`src/rtl/pipeline_ctrl_pkg.sv`:
```
// Shared types and helpers for the pipeline control block.
package pipeline_ctrl_pkg;

    typedef enum logic [1:0] {
        RUN     = 2'd0,
        MC_BUSY = 2'd1,
        HALTED  = 2'd2
    } pctrl_state_t;

    localparam int REG_W = 5;

    // Select code 0 means register file, k+1 means forwarding source k.
    function automatic int fwd_sel_width(input int nsrc);
        return (nsrc < 1) ? 1 : $clog2(nsrc + 1);
    endfunction

endpackage

```
`src/rtl/pipeline_ctrl_if.sv`:
```
// Hazard inputs from the datapath and latch/mux controls back to it.
interface pipeline_ctrl_if
    import pipeline_ctrl_pkg::*;
#(
    parameter int NSRC  = 2,
    parameter int CNT_W = 16
);
    localparam int SW = fwd_sel_width(NSRC);

    logic                   ihit;
    logic                   dmem_req;
    logic                   dhit;
    logic [REG_W-1:0]       id_rs;
    logic [REG_W-1:0]       id_rt;
    logic [REG_W-1:0]       ex_rs;
    logic [REG_W-1:0]       ex_rt;
    logic [NSRC-1:0]        src_wen;
    logic [REG_W*NSRC-1:0]  src_wsel;
    logic [NSRC-1:0]        src_load;
    logic                   ex_mc_start;
    logic                   branch_taken;
    logic                   jump_dec;
    logic                   halt_mem;

    logic                   pc_en;
    logic                   fetch_en;
    logic                   dec_en;
    logic                   ex_en;
    logic                   mem_en;
    logic                   fetch_flush;
    logic                   dec_flush;
    logic                   ex_flush;
    logic [SW-1:0]          fwd_sel_a;
    logic [SW-1:0]          fwd_sel_b;
    logic                   halted;
    logic [CNT_W-1:0]       stall_cnt;
    logic [CNT_W-1:0]       flush_cnt;

    modport master (
        output ihit, dmem_req, dhit, id_rs, id_rt, ex_rs, ex_rt,
               src_wen, src_wsel, src_load, ex_mc_start, branch_taken,
               jump_dec, halt_mem,
        input  pc_en, fetch_en, dec_en, ex_en, mem_en,
               fetch_flush, dec_flush, ex_flush,
               fwd_sel_a, fwd_sel_b, halted, stall_cnt, flush_cnt
    );

    modport slave (
        input  ihit, dmem_req, dhit, id_rs, id_rt, ex_rs, ex_rt,
               src_wen, src_wsel, src_load, ex_mc_start, branch_taken,
               jump_dec, halt_mem,
        output pc_en, fetch_en, dec_en, ex_en, mem_en,
               fetch_flush, dec_flush, ex_flush,
               fwd_sel_a, fwd_sel_b, halted, stall_cnt, flush_cnt
    );

endinterface

```
`src/rtl/pipeline_ctrl_fwd_select.sv`:
```
// Priority match of one register against NSRC pending writes; youngest source wins.
module fwd_select
    import pipeline_ctrl_pkg::*;
#(
    parameter int NSRC = 2,
    parameter int SW   = fwd_sel_width(NSRC)
) (
    input  logic [REG_W-1:0]      match_reg,
    input  logic [NSRC-1:0]       src_valid,
    input  logic [REG_W*NSRC-1:0] src_wsel,
    output logic [SW-1:0]         sel
);

    // Scan oldest to youngest so the youngest match overwrites.
    always_comb begin
        sel = '0;
        for (int k = NSRC - 1; k >= 0; k--) begin
            if (src_valid[k] && (src_wsel[k*REG_W +: REG_W] == match_reg) &&
                (match_reg != '0)) begin
                sel = SW'(k + 1);
            end
        end
    end

endmodule

```
`src/rtl/pipeline_ctrl.sv`:
```
// Central stall/flush/forward controller for the pipelined MIPS core.
module pipeline_ctrl
    import pipeline_ctrl_pkg::*;
#(
    parameter int NSRC     = 2,
    parameter int LU_DEPTH = 1,
    parameter int MC_LAT   = 4,
    parameter int CNT_W    = 16
) (
    input logic           CLK,
    input logic           nRST,
    pipeline_ctrl_if.slave pif
);

    localparam int SW  = fwd_sel_width(NSRC);
    localparam int MCW = $clog2(MC_LAT);
    localparam logic [NSRC-1:0] LU_MASK = NSRC'((64'd1 << LU_DEPTH) - 64'd1);

    pctrl_state_t     state, state_nx;
    logic [MCW-1:0]   mc_cnt, mc_nx;
    logic [CNT_W-1:0] stall_cnt, flush_cnt;
    logic [SW-1:0]    sel_a, sel_b, lu_sel_rs, lu_sel_rt;
    logic [NSRC-1:0]  lu_valid;
    logic             ext_freeze, freeze, load_use, any_flush;
    logic             pc_en, fetch_en, dec_en, ex_en, mem_en;
    logic             fetch_flush, dec_flush, ex_flush;

    fwd_select #(.NSRC(NSRC), .SW(SW)) u_fwd_a (
        .match_reg(pif.ex_rs), .src_valid(pif.src_wen), .src_wsel(pif.src_wsel), .sel(sel_a));
    fwd_select #(.NSRC(NSRC), .SW(SW)) u_fwd_b (
        .match_reg(pif.ex_rt), .src_valid(pif.src_wen), .src_wsel(pif.src_wsel), .sel(sel_b));

    // Load-use reuses the same matcher, restricted to loads in the shallow sources.
    assign lu_valid = pif.src_load & pif.src_wen & LU_MASK;

    fwd_select #(.NSRC(NSRC), .SW(SW)) u_lu_rs (
        .match_reg(pif.id_rs), .src_valid(lu_valid), .src_wsel(pif.src_wsel), .sel(lu_sel_rs));
    fwd_select #(.NSRC(NSRC), .SW(SW)) u_lu_rt (
        .match_reg(pif.id_rt), .src_valid(lu_valid), .src_wsel(pif.src_wsel), .sel(lu_sel_rt));

    assign load_use   = (lu_sel_rs != '0) || (lu_sel_rt != '0);
    assign ext_freeze = !pif.ihit || (pif.dmem_req && !pif.dhit);
    assign freeze     = ext_freeze || (state != RUN);
    assign any_flush  = fetch_flush || dec_flush || ex_flush;

    always_ff @(posedge CLK or negedge nRST) begin
        if (!nRST) begin
            state  <= RUN;
            mc_cnt <= '0;
        end else begin
            state  <= state_nx;
            mc_cnt <= mc_nx;
        end
    end

    // The start cycle is the first of MC_LAT execute cycles, so MC_BUSY lasts MC_LAT-1.
    always_comb begin
        state_nx = state;
        mc_nx    = mc_cnt;
        case (state)
            RUN: begin
                if (pif.halt_mem && !ext_freeze) begin
                    state_nx = HALTED;
                end else if (!freeze && pif.ex_mc_start && !pif.branch_taken) begin
                    state_nx = MC_BUSY;
                    mc_nx    = MCW'(MC_LAT - 1);
                end
            end
            MC_BUSY: begin
                if (pif.halt_mem && !ext_freeze) begin
                    state_nx = HALTED;
                    mc_nx    = '0;
                end else if (!ext_freeze) begin
                    if (mc_cnt == MCW'(1)) begin
                        state_nx = RUN;
                        mc_nx    = '0;
                    end else begin
                        mc_nx = mc_cnt - MCW'(1);
                    end
                end
            end
            HALTED: begin
                state_nx = HALTED;
            end
            default: begin
                state_nx = RUN;
                mc_nx    = '0;
            end
        endcase
    end

    always_comb begin
        pc_en       = 1'b0;
        fetch_en    = 1'b0;
        dec_en      = 1'b0;
        ex_en       = 1'b0;
        mem_en      = 1'b0;
        fetch_flush = 1'b0;
        dec_flush   = 1'b0;
        ex_flush    = 1'b0;
        if (!freeze) begin
            ex_en  = 1'b1;
            mem_en = 1'b1;
            if (pif.branch_taken) begin
                pc_en       = 1'b1;
                fetch_en    = 1'b1;
                dec_en      = 1'b1;
                fetch_flush = 1'b1;
                dec_flush   = 1'b1;
                ex_flush    = 1'b1;
            end else if (load_use) begin
                dec_en    = 1'b1;
                dec_flush = 1'b1;
            end else begin
                pc_en       = 1'b1;
                fetch_en    = 1'b1;
                dec_en      = 1'b1;
                fetch_flush = pif.jump_dec;
            end
        end
    end

    always_ff @(posedge CLK or negedge nRST) begin
        if (!nRST) begin
            stall_cnt <= '0;
            flush_cnt <= '0;
        end else begin
            if (!pc_en && (state != HALTED) && (stall_cnt != '1))
                stall_cnt <= stall_cnt + CNT_W'(1);
            if (any_flush && (flush_cnt != '1))
                flush_cnt <= flush_cnt + CNT_W'(1);
        end
    end

    assign pif.pc_en       = pc_en;
    assign pif.fetch_en    = fetch_en;
    assign pif.dec_en      = dec_en;
    assign pif.ex_en       = ex_en;
    assign pif.mem_en      = mem_en;
    assign pif.fetch_flush = fetch_flush;
    assign pif.dec_flush   = dec_flush;
    assign pif.ex_flush    = ex_flush;
    assign pif.fwd_sel_a   = sel_a;
    assign pif.fwd_sel_b   = sel_b;
    assign pif.halted      = (state == HALTED);
    assign pif.stall_cnt   = stall_cnt;
    assign pif.flush_cnt   = flush_cnt;

endmodule
```
`src/flat_wrapper.sv`:
```
// flat-port wrapper written by rule: the top's interface ports become plain ports
module pipeline_ctrl_flat import pipeline_ctrl_pkg::*;
#(
    parameter int NSRC     = 2,
    parameter int LU_DEPTH = 1,
    parameter int MC_LAT   = 4,
    parameter int CNT_W    = 16
)
  (CLK, nRST, pif_ihit, pif_dmem_req, pif_dhit, pif_id_rs, pif_id_rt, pif_ex_rs, pif_ex_rt, pif_src_wen, pif_src_wsel, pif_src_load, pif_ex_mc_start, pif_branch_taken, pif_jump_dec, pif_halt_mem, pif_pc_en, pif_fetch_en, pif_dec_en, pif_ex_en, pif_mem_en, pif_fetch_flush, pif_dec_flush, pif_ex_flush, pif_fwd_sel_a, pif_fwd_sel_b, pif_halted, pif_stall_cnt, pif_flush_cnt);
  pipeline_ctrl_if #(.NSRC(NSRC), .CNT_W(CNT_W)) pif_i ();
  input logic CLK;
  input logic nRST;
  input wire logic [$bits(pif_i.ihit)-1:0] pif_ihit;
  input wire logic [$bits(pif_i.dmem_req)-1:0] pif_dmem_req;
  input wire logic [$bits(pif_i.dhit)-1:0] pif_dhit;
  input wire logic [$bits(pif_i.id_rs)-1:0] pif_id_rs;
  input wire logic [$bits(pif_i.id_rt)-1:0] pif_id_rt;
  input wire logic [$bits(pif_i.ex_rs)-1:0] pif_ex_rs;
  input wire logic [$bits(pif_i.ex_rt)-1:0] pif_ex_rt;
  input wire logic [$bits(pif_i.src_wen)-1:0] pif_src_wen;
  input wire logic [$bits(pif_i.src_wsel)-1:0] pif_src_wsel;
  input wire logic [$bits(pif_i.src_load)-1:0] pif_src_load;
  input wire logic [$bits(pif_i.ex_mc_start)-1:0] pif_ex_mc_start;
  input wire logic [$bits(pif_i.branch_taken)-1:0] pif_branch_taken;
  input wire logic [$bits(pif_i.jump_dec)-1:0] pif_jump_dec;
  input wire logic [$bits(pif_i.halt_mem)-1:0] pif_halt_mem;
  output wire logic [$bits(pif_i.pc_en)-1:0] pif_pc_en;
  output wire logic [$bits(pif_i.fetch_en)-1:0] pif_fetch_en;
  output wire logic [$bits(pif_i.dec_en)-1:0] pif_dec_en;
  output wire logic [$bits(pif_i.ex_en)-1:0] pif_ex_en;
  output wire logic [$bits(pif_i.mem_en)-1:0] pif_mem_en;
  output wire logic [$bits(pif_i.fetch_flush)-1:0] pif_fetch_flush;
  output wire logic [$bits(pif_i.dec_flush)-1:0] pif_dec_flush;
  output wire logic [$bits(pif_i.ex_flush)-1:0] pif_ex_flush;
  output wire logic [$bits(pif_i.fwd_sel_a)-1:0] pif_fwd_sel_a;
  output wire logic [$bits(pif_i.fwd_sel_b)-1:0] pif_fwd_sel_b;
  output wire logic [$bits(pif_i.halted)-1:0] pif_halted;
  output wire logic [$bits(pif_i.stall_cnt)-1:0] pif_stall_cnt;
  output wire logic [$bits(pif_i.flush_cnt)-1:0] pif_flush_cnt;
  assign pif_i.ihit = pif_ihit;
  assign pif_i.dmem_req = pif_dmem_req;
  assign pif_i.dhit = pif_dhit;
  assign pif_i.id_rs = pif_id_rs;
  assign pif_i.id_rt = pif_id_rt;
  assign pif_i.ex_rs = pif_ex_rs;
  assign pif_i.ex_rt = pif_ex_rt;
  assign pif_i.src_wen = pif_src_wen;
  assign pif_i.src_wsel = pif_src_wsel;
  assign pif_i.src_load = pif_src_load;
  assign pif_i.ex_mc_start = pif_ex_mc_start;
  assign pif_i.branch_taken = pif_branch_taken;
  assign pif_i.jump_dec = pif_jump_dec;
  assign pif_i.halt_mem = pif_halt_mem;
  assign pif_pc_en = pif_i.pc_en;
  assign pif_fetch_en = pif_i.fetch_en;
  assign pif_dec_en = pif_i.dec_en;
  assign pif_ex_en = pif_i.ex_en;
  assign pif_mem_en = pif_i.mem_en;
  assign pif_fetch_flush = pif_i.fetch_flush;
  assign pif_dec_flush = pif_i.dec_flush;
  assign pif_ex_flush = pif_i.ex_flush;
  assign pif_fwd_sel_a = pif_i.fwd_sel_a;
  assign pif_fwd_sel_b = pif_i.fwd_sel_b;
  assign pif_halted = pif_i.halted;
  assign pif_stall_cnt = pif_i.stall_cnt;
  assign pif_flush_cnt = pif_i.flush_cnt;
  pipeline_ctrl #(.NSRC(NSRC), .LU_DEPTH(LU_DEPTH), .MC_LAT(MC_LAT), .CNT_W(CNT_W)) u_core (.CLK(CLK), .nRST(nRST), .pif(pif_i));
endmodule
```
`config.mk`:
```
export PLATFORM = asap7
export DESIGN_NAME = pipeline_ctrl_flat
export DESIGN_NICKNAME = d
export VERILOG_FILES = /design/src/rtl/pipeline_ctrl_pkg.sv /design/src/rtl/pipeline_ctrl_if.sv /design/src/rtl/pipeline_ctrl_fwd_select.sv /design/src/rtl/pipeline_ctrl.sv /design/src/flat_wrapper.sv
export SDC_FILE = /design/constraint.sdc
export NUM_CORES = 1
export LEC_CHECK = 0
export BUFFER_PORTS_ARGS = -buffer_cell BUFx2_ASAP7_75t_R
export CAP_MARGIN = 5
export CORE_MARGIN = 1.2
export CORE_UTILIZATION = 49
export CORNER = WC
export CTS_CLUSTER_DIAMETER = 20
export DETAILED_ROUTE_END_ITERATION = 7
export GPL_TIMING_DRIVEN = 0
export PLACE_DENSITY = 0.76
export REMOVE_ABC_BUFFERS = 1
export SKIP_LAST_GASP = 1
export SLEW_MARGIN = 10
export SYNTH_ARGS = -nofsm -noshare
export SYNTH_HDL_FRONTEND = slang
export SYNTH_HIERARCHICAL = 1
export SYNTH_MINIMUM_KEEP_SIZE = 0
export SYNTH_SLANG_ARGS = --single-unit
export TNS_END_PERCENT = 10
```
`constraint.sdc`:
```
# times in ps, capacitances in fF
create_clock -name CLK -period 760 [get_ports CLK]
set_clock_uncertainty 10 [all_clocks]
set_input_delay 76 -clock CLK [delete_from_list [all_inputs] [get_ports CLK]]
set_output_delay 76 -clock CLK [all_outputs]
set_load 1 [all_outputs]
```
`asap7_excerpts/config.mk`:
```
# From asap7/config.mk (excerpt)
# The design's config.mk overrides what is set with ?=.
export DONT_USE_CELLS          = *x1p*_ASAP7* *xp*_ASAP7*
export DONT_USE_CELLS          += SDF* ICG*
export IO_PLACER_H             ?= M4
export IO_PLACER_V             ?= M5
export PLACE_DENSITY ?= 0.60
export MIN_ROUTING_LAYER       ?= M2
export MIN_CLK_ROUTING_LAYER   ?= M4
export MAX_ROUTING_LAYER       ?= M7
```
`asap7_excerpts/tech.lef`:
```
# From asap7/lef/asap7_tech_1x_201209.lef (excerpt)
LAYER M1
  TYPE ROUTING ;
  DIRECTION VERTICAL ;
  PITCH 0.036 ;
  WIDTH 0.018 ;
END M1
LAYER M2
  TYPE ROUTING ;
  DIRECTION HORIZONTAL ;
  WIDTH 0.018 ;
  PITCH 0.045 0.036 ;
END M2
LAYER M3
  TYPE ROUTING ;
  DIRECTION VERTICAL ;
  PITCH 0.036 ;
  WIDTH 0.018 ;
END M3
LAYER M4
  TYPE ROUTING ;
  DIRECTION HORIZONTAL ;
  PITCH 0.048 ;
  WIDTH 0.024 ;
END M4
LAYER M5
  TYPE ROUTING ;
  DIRECTION VERTICAL ;
  PITCH 0.048 ;
  WIDTH 0.024 ;
END M5
LAYER M6
  TYPE ROUTING ;
  DIRECTION HORIZONTAL ;
  PITCH 0.064 ;
  WIDTH 0.032 ;
END M6
LAYER M7
  TYPE ROUTING ;
  DIRECTION VERTICAL ;
  PITCH 0.064 ;
  WIDTH 0.032 ;
  TYPE ROUTING ;
  DIRECTION VERTICAL ;
END M7
# From asap7/lef/asap7sc7p5t_28_R_1x_220121a.lef (excerpt)
SITE asap7sc7p5t
  CLASS CORE ;
  SIZE 0.054 BY 0.270 ;
END asap7sc7p5t
```
`asap7_excerpts/setRC.tcl`:
```
# From asap7/setRC.tcl (excerpt)
# kohm/um and fF/um, for estimates until the routed wires are extracted.
set_layer_rc -layer M2 -resistance 4.62311E-02 -capacitance 1.84542E-01
set_layer_rc -layer M3 -resistance 3.63251E-02 -capacitance 1.53955E-01
set_layer_rc -layer M4 -resistance 2.03083E-02 -capacitance 1.89434E-01
set_layer_rc -layer M5 -resistance 1.93005E-02 -capacitance 1.71593E-01
set_layer_rc -layer M6 -resistance 1.18619E-02 -capacitance 1.76146E-01
set_layer_rc -layer M7 -resistance 1.25311E-02 -capacitance 1.47030E-01
set_wire_rc -signal -resistance 3.23151E-02 -capacitance 1.73323E-01
set_wire_rc -clock -resistance 5.13971E-02 -capacitance 1.44549E-01
```
`asap7_excerpts/cells.lib`:
```
/* Excerpt of the cell library that the flow read, with its values unchanged. Cells: for some kinds
   of gate, the type with the most total area after synthesis of run 1. It also covers part of the
   worst setup path after synthesis of run 1. Some of that path's arcs have their delay table, with
   only the index points near the path's slews and loads. Where several tables fit an arc's edges,
   the slowest sets its delay; tables that set no delay on this path are left out. Further tables
   are examples, with their first few index points only. All files have the units and conditions of
   the first. Other cells, attributes and tables are omitted. */
/* asap7/lib/NLDM/asap7sc7p5t_INVBUF_RVT_SS_nldm_220122.lib.gz */
library (asap7sc7p5t_INVBUF_RVT_SS_nldm_211120) {
  delay_model : table_lookup;
  capacitive_load_unit (1,ff);
  leakage_power_unit : "1pW";
  time_unit : "1ps";
  voltage_unit : "1V";
  nom_temperature : 100;
  nom_voltage : 0.63;
  operating_conditions (PVT_0P63V_100C) {
    process : 1;
    temperature : 100;
    voltage : 0.63;
  }
  lu_table_template (delay_template_7x7_x1) {
    variable_1 : input_net_transition;
    variable_2 : total_output_net_capacitance;
  }
  cell (BUFx12f_ASAP7_75t_R) {
    area : 0.26244;
    pin (Y) {
      direction : output;
      function : "A";
      timing () {
        related_pin : "A";
        timing_sense : positive_unate;
        timing_type : combinational;
        cell_fall (delay_template_7x7_x1) {
          index_1 ("20, 40, 80");
          index_2 ("5.76, 11.52");
          values ( \
            "29.0593, 32.5401", \
            "35.9052, 39.4659", \
            "45.8674, 49.6192" \
          );
        }
      }
    }
    pin (A) {
      direction : input;
      capacitance : 2.17579;
    }
  }
  cell (INVx1_ASAP7_75t_R) {
    area : 0.04374;
    leakage_power () {
      value : 707.158;
    }
    pin (Y) {
      direction : output;
      function : "!A";
    }
    pin (A) {
      direction : input;
      capacitance : 0.578766;
    }
  }
}
/* asap7/lib/NLDM/asap7sc7p5t_OA_RVT_SS_nldm_211120.lib.gz */
library (asap7sc7p5t_OA_RVT_SS_nldm_211120) {
  lu_table_template (delay_template_7x7_x1) {
    variable_1 : input_net_transition;
    variable_2 : total_output_net_capacitance;
  }
  cell (OA211x2_ASAP7_75t_R) {
    area : 0.11664;
    pin (Y) {
      direction : output;
      function : "(A1 * B * C) + (A2 * B * C)";
      timing () {
        related_pin : "B";
        timing_sense : positive_unate;
        timing_type : combinational;
        when : "(A1 * A2 * C)";
        cell_fall (delay_template_7x7_x1) {
          index_1 ("10, 20, 40");
          index_2 ("1.44, 2.88, 5.76");
          values ( \
            "54.3689, 60.5942, 70.3764", \
            "57.5715, 63.7942, 73.5612", \
            "64.5959, 70.8144, 80.6286" \
          );
        }
      }
      timing () {
        related_pin : "B";
        timing_sense : positive_unate;
        timing_type : combinational;
        when : "(A1 * !A2 * C)";
        cell_fall (delay_template_7x7_x1) {
          index_1 ("10, 20, 40");
          index_2 ("1.44, 2.88, 5.76, 11.52");
          values ( \
            "54.1305, 60.556, 70.6417, 87.2095", \
            "57.3654, 63.7964, 73.8898, 90.4312", \
            "64.431, 70.8505, 80.9167, 97.4909" \
          );
        }
      }
    }
    pin (A1) {
      direction : input;
      capacitance : 0.452518;
    }
    pin (A2) {
      direction : input;
      capacitance : 0.481403;
    }
    pin (B) {
      direction : input;
      capacitance : 0.364942;
    }
    pin (C) {
      direction : input;
      capacitance : 0.375156;
    }
  }
}
/* asap7/lib/NLDM/asap7sc7p5t_SEQ_RVT_SS_nldm_220123.lib */
library (asap7sc7p5t_SEQ_RVT_SS_nldm_220123) {
  power_lut_template (passive_power_template_7x1) {
    variable_1 : input_transition_time;
  }
  cell (DFFASRHQNx1_ASAP7_75t_R) {
    area : 0.37908;
    leakage_power () {
      value : 4004.39;
    }
    pin (QN) {
      direction : output;
      function : "IQN";
    }
    pin (CLK) {
      direction : input;
      capacitance : 0.433982;
      internal_power () {
        when : "(!D * !RESETN * !SETN * !QN)";
        rise_power (passive_power_template_7x1) {
          index_1 ("5, 10, 20");
          values ( \
            "0.212268, 0.210696, 0.208206" \
          );
        }
      }
    }
    pin (D) {
      direction : input;
      capacitance : 0.527811;
    }
    pin (RESETN) {
      direction : input;
      capacitance : 0.704025;
    }
    pin (SETN) {
      direction : input;
      capacitance : 1.02641;
    }
    ff (IQN,IQNN) {
      clear : "!SETN";
      clocked_on : "CLK";
      next_state : "!D";
      preset : "!RESETN";
    }
  }
}
/* asap7/lib/NLDM/asap7sc7p5t_SIMPLE_RVT_SS_nldm_211120.lib.gz */
library (asap7sc7p5t_SIMPLE_RVT_SS_nldm_211120) {
  lu_table_template (delay_template_7x7_x1) {
    variable_1 : input_net_transition;
    variable_2 : total_output_net_capacitance;
  }
  cell (AND3x2_ASAP7_75t_R) {
    area : 0.10206;
    pin (Y) {
      direction : output;
      function : "(A * B * C)";
      timing () {
        related_pin : "C";
        timing_sense : positive_unate;
        timing_type : combinational;
        cell_fall (delay_template_7x7_x1) {
          index_1 ("10, 20");
          index_2 ("1.44, 2.88, 5.76");
          values ( \
            "27.9331, 32.4171, 40.1498", \
            "31.6726, 36.1563, 43.8929" \
          );
        }
      }
    }
    pin (A) {
      direction : input;
      capacitance : 0.548068;
    }
    pin (B) {
      direction : input;
      capacitance : 0.509482;
    }
    pin (C) {
      direction : input;
      capacitance : 0.542222;
    }
  }
  cell (OR5x1_ASAP7_75t_R) {
    area : 0.11664;
    pin (Y) {
      direction : output;
      function : "(A) + (B) + (C) + (D) + (E)";
      timing () {
        related_pin : "E";
        timing_sense : positive_unate;
        timing_type : combinational;
        cell_fall (delay_template_7x7_x1) {
          index_1 ("5, 10");
          index_2 ("0.72, 1.44");
          values ( \
            "70.6392, 77.7301", \
            "71.802, 78.8959" \
          );
        }
      }
    }
    pin (A) {
      direction : input;
      capacitance : 0.483058;
    }
    pin (B) {
      direction : input;
      capacitance : 0.434739;
    }
    pin (C) {
      direction : input;
      capacitance : 0.433194;
    }
    pin (D) {
      direction : input;
      capacitance : 0.434474;
    }
    pin (E) {
      direction : input;
      capacitance : 0.47167;
    }
  }
  cell (XNOR2x1_ASAP7_75t_R) {
    area : 0.17496;
    pin (Y) {
      direction : output;
      function : "(A * B) + (!A * !B)";
      timing () {
        related_pin : "B";
        timing_sense : negative_unate;
        timing_type : combinational;
        when : "!A";
        cell_rise (delay_template_7x7_x1) {
          index_1 ("5, 10, 20");
          index_2 ("0.72, 1.44");
          values ( \
            "14.7388, 19.4558", \
            "16.0648, 20.7886", \
            "18.6137, 23.3377" \
          );
        }
      }
    }
    pin (A) {
      direction : input;
      capacitance : 1.3931;
    }
    pin (B) {
      direction : input;
      capacitance : 1.40192;
    }
  }
  cell (XNOR2x2_ASAP7_75t_R) {
    area : 0.16038;
    leakage_power () {
      value : 3279.96;
    }
    pin (Y) {
      direction : output;
      function : "(A * B) + (!A * !B)";
    }
    pin (A) {
      direction : input;
      capacitance : 0.902191;
    }
    pin (B) {
      direction : input;
      capacitance : 0.858791;
    }
  }
}
```
======== Use of the excerpt's cells after synthesis of run 1 ========
cells by type
  cell              count  total area (sq um)
  DFFASRHQNx1       36     13.647
  XNOR2x2           54     8.661
  INVx1             46     2.012
  OA211x2           11     1.283
  OR5x1             9      1.050
  XNOR2x1           6      1.050
  AND3x2            3      0.306
  BUFx12f           1      0.262
  other types (24)  119    11.839
  total             285    40.110

======== Slew, load and delay along the worst setup path after synthesis of run 1 ========
Ideal clock, no wire load.
start of the path
  path type ............................... input -> register
  input arrival ........................... 76.0 ps
arcs
  cell     pins    edges         input slew (ps)  output load (fF)  cell delay (ps)  output arrival (ps)
  OR5x1    E to Y  fall to fall  0.0              0.86              70.9             146.9
  OA211x2  B to Y  fall to fall  27.8             0.55              56.5             203.3
  AND4x2   A to Y  fall to fall  20.0             1.12              28.9             232.2
  BUFx6f   A to Y  fall to fall  12.6             2.32              25.6             257.8
  OR4x1    C to Y  fall to fall  11.3             2.56              71.2             329.0
  OR3x1    C to Y  fall to fall  41.0             0.78              50.6             379.6
  OA211x2  B to Y  fall to fall  19.6             4.71              70.1             449.7
  BUFx12f  A to Y  fall to fall  40.7             7.28              37.0             486.7
  AND3x2   C to Y  fall to fall  14.9             2.34              32.6             519.3
  XNOR2x1  B to Y  fall to rise  18.1             0.53              16.9             536.1
at the end point
  arrival ................................. 536.1 ps
  data required time ...................... 710.6 ps
  setup slack ............................. 174.5 ps

==> results of run 1 <==
==> report_power, final <==
part	switching, W	leakage (nW)	total [W]	internal (W)
combinational	0.0000342	399	0.0000742	0.0000396
clock	0.0000144	16.5	0.0000317	0.0000173
sequential	0.0000122	91.0	0.0000684	0.0000561
==> flip-flops by register name (all words and copies together), names as in the netlist <==
name and cells:
u_core/pif.flush_cnt 16, u_core/pif.stall_cnt 16, u_core/state 2, u_core/mc_cnt 2
==> worst max-delay path, stage by stage <==
cell and delay (ps):
BUFx2 30, OR5x1 78, OA211x2 60, AND4x2 34, OR4x1 78, OR3x1 59
OA211x2 95, AND3x1 50, XNOR2x2 45
==> metal layers <==
| layer | track usage | up-vias | routed length [um] |
|---|---|---|---|
| M2 | 0.1666 | 1578 | 320 |
| M7 | 0 | - | 0 |
| M4 | 0.03048 | 48 | 77 |
| M1 | - | 1137 | - |
| M3 | 0.1448 | 173 | 392 |
| M5 | 0.02409 | 0 | 37 |
| M6 | 0 | 0 | 0 |
==> metrics by stage <==
step | total power, W | util | hold WS (ps) | setup slack, ps | instance area, um2
6_report | 0.0001743 | 0.6352 | 20.26 | 190.9 | 49.19
5_1_grt | 0.0001814 | 0.6352 | 22.26 | 179.6 | 49.19
4_1_cts | 0.0001754 | 0.6352 | 27.74 | 191.2 | 49.19
3_5_place_dp | 0.0001441 | 0.6229 | 80.72 | 105.1 | 48.25
3_3_place_gp | 0.0001428 | 0.6229 | 81.16 | 114.6 | 48.25
2_1_floorplan | 0.0001188 | - | 37.75 | 181.4 | 40.11
==> cell type report <==
class                           instances  area [um2]  share of cell area
Clock buffer                            8      0.9477             0.01926
Timing Repair Buffer                   86       6.269              0.1274
Multi-Input combinational cell        185       22.56              0.4585
Inverter                               50       2.245             0.04564
Tie cell                               38       1.662             0.03379
Tap cell                               64       1.866             0.03794
Sequential cell                        36       13.65              0.2774
==> cell usage after synthesis (all sizes together) <==
cell type	n
XNOR2	60
AND5	1
OR3	11
BUF	12
OA211	11
OR4	15
AND3	14
OR5	9
OR2	3
NOR3	1
NOR2	13
TIELO	1
NAND2	7
INV	50
AO221	1
OAI21	1
TIEHI	1
AOI21	6
AO22	2
AND2	6
AO21	6
AND4	11
OA21	7
DFFASRHQN	36
==> how the worst min path moves through the flow <==
stage / slack (ps) / cells after the start / to
6_report: 20 / 1 / u_core/pif.stall_cnt[1]
5_1_grt: 22 / 1 / u_core/pif.stall_cnt[1]
4_1_cts: 28 / 1 / u_core/pif.stall_cnt[1]
3_5_place_dp: 81 / 1 / u_core/pif.flush_cnt[13]
3_3_place_gp: 81 / 1 / u_core/pif.flush_cnt[13]
2_1_floorplan: 38 / 0 / u_core/mc_cnt[0]
==> cell families after synthesis <==
group                  Yosys count  synth area share
buffers and inverters           62           0.09524
flip-flops                      36            0.3402
AO/OA/AOI/OAI                   34           0.09342
other                            2          0.002181
XOR/XNOR                        60            0.2421
AND/OR/NAND/NOR                 91            0.2268
==> impl_metrics.tcl, run 1 <==
set metrics [dict create \
    yosysUniqueCellTypes 32 \
    tritoncts.num_buffers 5 \
    maximum_number_of_pins_on_one_net_before_global_route_repair 37 \
    tritoncts "built" \
    synth_top_area_share 0.3402 \
    hold_path.class "primary input to async pin" \
    final-setup-viol-count 0 \
    buffer_ports.inserted 86 \
    number_of_register_bits_inferred_by_synthesis 36 \
    commonest_cells_after_routing_fill_and_taps_aside "BUFx2, XNOR2x2, INVx1, DFFASRHQNx1, TIEHIx1" \
    filler_cell_count 433 \
    post_synth_instance_area_um2 40.11 \
    source_to_sink_clock_delay_at_the_later_pin_of_the_worst_skew_pair_ps 79 \
    design.portCount 88 \
    finalSetupTns_ps 0 \
    critical_path.startpoint "pif_id_rt[2]" \
    power_per_cell_area_nw_per_um2 3543 \
    post-route-min-period_ps 569.1 \
    critical_path.startpoint_type "primary input" \
    leak_pwr_nw 506.7 \
    commonest_non_fill_non_tap_cell_in_the_layout "BUFx2" \
    drtPass1Iterations 3 \
    clockRootBuffer "BUFx2" \
    dieHeight_um 11.45 \
    cts.reportedPaths.clkPinSlew_ps 55 \
    final_period_util 0.7488 \
    syn-instance-count 285 \
    max_clock_freq_mhz 1757 \
    worst_ep_required_time_ps 800 \
    overflow 0 \
    grt_setup_unrepaired "false" \
    synth-seq-area-share 0.3402 \
    maxSlewViolCount 0 \
    final_net_count 445 \
    postCtsHoldBufs 0 \
    ys_top_cells_by_area "DFFASRHQNx1, XNOR2x2, INVx1" \
    layout-drive-gt1-share 0.4814 \
    crit_type "primary input to register" \
    reg2reg_to "u_core/pif.flush_cnt[9]" \
    slew_headroom 0.2434 \
    floorplan.die_area_um2 131.0 \
    timing.critical_path.arrival_ps 609 \
    timing_hold_violations_final 0 \
    yosysTopAreaCell "DFFASRHQNx1" \
    cts.repair_timing.setup_buffer_count 0 \
    totalWireLength_um 827 \
    final_cells 467 \
    critical_path_peak_fanout 15 \
    placeableCoreArea_um2 77.45 \
    start_util 0.5179 \
    synthesis.yosys.warnings 37 \
    clock_tree.buffer_depth 2 \
    post-dp-hpwl_um 670.9 \
    antenna_cells 0 \
    drcViolationCount 0 \
    timing.reg2reg.setup_slack_ps 235 \
    drv_cap 0 \
    route.detailed.vias_per_inst 6.287 \
    grt_pass1_vias 2755 \
    cts.htree.levels 2 \
    setup.worst_path.end_class "register" \
    fp.dieW_um 11.45 \
    placed_cells_incl_taps 459 \
    run_status "finished clean" \
    first_iter_violations 73 \
    gr-usage-all-layers 0.07479 \
    wl_per_cell_um 1.771 \
    cts_repair_resize_count 0 \
    post_synth.cell_area_avg_um2 0.1407 \
    ant_nets 0 \
    placementRows 32 \
    place_congestion 0.5914 \
    clock_sinks 36 \
    reg2reg_from "u_core/pif.flush_cnt[4]" \
    via_count 2936 \
    worst_pin_slew_ps 242.1 \
    setup.worst_path.end "u_core/pif.flush_cnt[9]" \
    max-vdd-ir-drop_mv 1.080 \
    first_pass_grt_wire_length_mm 1.291 \
    syn_to_final_growth_pct 22.64 \
    worst_r2r_path_depth 5 \
]
(Power assumes the default switching activity.)
==> run 2, diff against run 1 <==
--- a/config.mk
+++ b/config.mk
@@ -13,7 +13,7 @@
 export CTS_CLUSTER_DIAMETER = 20
 export DETAILED_ROUTE_END_ITERATION = 7
 export GPL_TIMING_DRIVEN = 0
-export PLACE_DENSITY = 0.76
+export PLACE_DENSITY = 0.79
 export REMOVE_ABC_BUFFERS = 1
 export SKIP_LAST_GASP = 1
 export SLEW_MARGIN = 10
==> constraint.sdc (replaced) <==
# times in ps, capacitances in fF
create_clock -name CLK -period 480 [get_ports CLK]
set_clock_uncertainty 10 [all_clocks]
set_input_delay 48 -clock CLK [delete_from_list [all_inputs] [get_ports CLK]]
set_output_delay 48 -clock CLK [all_outputs]
set_load 1 [all_outputs]
==> run 2 against run 1 <==
Compared with the run above:
- the run now ends with setup timing unresolved
- sequential share of layout area down 1.2 points
- core utilization up 2.7 points
- total power up 57%
- first-iteration DRC count up 9.6%
- global-route usage up 0.44 points
- non-clock buffer count up 15
- design area up 4.3%
- wire length up 5.1%
- cell count up 3.4%
==> impl_metrics.tcl, run 2 (synthesized netlist as in run 1, its figures left out) <==
set metrics [dict create \
    run_status "finished with violations" \
    failed_checks "setup timing" \
    final-setup-viol-count 17 \
    setup.worst_path.end_class "register" \
    clock_tree.buffer_depth 2 \
    placeableCoreArea_um2 77.45 \
    cpMaxStageDelayCell "OA211x2" \
    worst_pin_slew_ps 241.5 \
    buffer_ports.inserted 86 \
    commonest_non_fill_non_tap_cell_in_the_layout "BUFx2" \
    worst_r2r_path_depth 5 \
    final_period_util 1.054 \
    crit_path_cell_trace "BUFx12f > OR5x1 > OA211x2 > AND4x2 > OR4x1 > OR3x1 > OA211x2 > AND3x4 > XNOR2x2" \
    critical_path.startpoint "pif_id_rt[3]" \
    commonest_cells_after_routing_fill_and_taps_aside "BUFx2, XNOR2x2, INVx1, DFFASRHQNx1, TIEHIx1" \
    dieHeight_um 11.45 \
    totalWireLength_um 869 \
    critical_path_peak_fanout 7 \
    postCtsHoldBufs 0 \
    critical_path.startpoint_type "primary input" \
    first_pass_grt_wire_length_mm 1.393 \
    crit_path_max_incr_delay_ps 77 \
    crit_type "primary input to register" \
    syn_to_final_growth_pct 27.95 \
    ant_nets 0 \
    worst_ep_required_time_ps 517 \
    leak_pwr_nw 554.2 \
    grt_pass1_vias 2960 \
    floorplan.die_area_um2 131.0 \
    post-route-min-period_ps 506.0 \
    antenna_cells 0 \
    overflow 0 \
    critPathMostFrequentCell "OA211x2" \
    largest_registers_in_the_final_layout "u_core/pif.flush_cnt (16), u_core/pif.stall_cnt (16)" \
    setup.worst_path.end "u_core/pif.flush_cnt[9]" \
    power_per_cell_area_nw_per_um2 5331 \
    via_count 3098 \
    drtPass1Iterations 4 \
    route.detailed.vias_per_inst 6.414 \
    maxSlewViolCount 0 \
    clockRootBuffer "BUFx2" \
    timing.reg2reg.setup_slack_ps -19 \
    design.portCount 88 \
    max-vdd-ir-drop_mv 1.654 \
    dp_worst_setup_slack_ps -135.8 \
    fp.dieW_um 11.45 \
    tritoncts.num_buffers 5 \
    final_net_count 461 \
    first_iter_violations 80 \
    timing_hold_violations_final 0 \
    fin_area_um2 51.32 \
    power_w 0.0002736 \
    detailed_place.area_um2 48.25 \
    drv_cap 0 \
    post-dp-hpwl_um 656.1 \
    tritoncts "built" \
    hold_path.class "primary input to async pin" \
    gr-usage-all-layers 0.07914 \
    slew_headroom 0.2453 \
    reg2reg_from "u_core/pif.flush_cnt[3]" \
    drcViolationCount 0 \
    timing.critical_path.arrival_ps 543 \
    setup_ws_ps -26.04 \
    clock_sinks 36 \
    start_util 0.5179 \
    place_congestion 0.5915 \
    max_clock_freq_mhz 1976 \
    reg2reg_to "u_core/pif.flush_cnt[9]" \
    maximum_number_of_pins_on_one_net_before_global_route_repair 37 \
    grt_setup_unrepaired "true" \
    placementRows 32 \
    wl_per_cell_um 1.799 \
    cts.htree.levels 2 \
    layout-drive-gt1-share 0.5107 \
    source_to_sink_clock_delay_at_the_later_pin_of_the_worst_skew_pair_ps 76 \
    cts.reportedPaths.clkPinSlew_ps 48 \
]
[run 2: area by class of cell]
type | count | area (um2)
well taps | 64 | 1.866
multi-input cells | 186 | 22.95
repair buffers | 101 | 8.267
tie cells | 38 | 1.662
flip-flops and latches | 36 | 13.65
fillers | 416 | 26.13
inverters | 50 | 2.245
clock buffers | 8 | 0.6853
[run 2: critical path, delay by kind of cell]
family                 cells  cell delay [ps]
AND/OR/NAND/NOR            5              293
AO/OA/AOI/OAI              2              135
buffers and inverters      1               20
XOR/XNOR                   1               44
[run 2: per-stage QoR]
step | std cells | hold slack [ps] | setup TNS, ps | utilization
2_1_floorplan | 309 | 9.752 | -896.6 | -
3_3_place_gp | 459 | 80.39 | -2736 | 0.6229
3_5_place_dp | 459 | 80.77 | -2798 | 0.6229
4_1_cts | 480 | 2.020 | -210.8 | 0.6576
5_1_grt | 483 | 4.136 | -352.5 | 0.6627
6_report | 483 | 0.6145 | -252.8 | 0.6627
[run 2: worst min-delay path by stage]
| stage | startpoint | endpoint | slack, ps | depth (start not counted) |
|---|---|---|---|---|
| after detailed placement | u_core/pif.flush_cnt[4] | u_core/pif.flush_cnt[4] | 81 | 1 |
| after global placement | u_core/pif.flush_cnt[13] | u_core/pif.flush_cnt[13] | 80 | 1 |
| after floorplan | nRST | u_core/mc_cnt[0] | 10 | 0 |
| final | nRST | u_core/pif.stall_cnt[3] | 0.6 | 1 |
| after CTS | nRST | u_core/pif.stall_cnt[3] | 2 | 1 |
| after global routing | nRST | u_core/pif.stall_cnt[3] | 4 | 1 |
[run 2: routing by layer]
layer  track usage  routed length, um  vias to the layer above
M1               -                  -                     1169
M2          0.1817                337                     1668
M3          0.1565                414                      212
M4         0.02421                 79                       49
M5         0.02316                 37                        0
M6               0                  0                        0
M7               0                  0                        -
[run 2: what timing repair did]
action                     in CTS  in global routing
gates cloned                    1                  0
pin swaps                      10                  6
setup buffers                  12                  3
gates resized for setup        28                  4
setup endpoints to repair      26                 30
[run 2: power by group]
part / internal, W / switching (W)
sequential: 0.0000889 / 0.0000158
combinational: 0.0000699 / 0.0000599
clock: 0.0000169 / 0.0000217
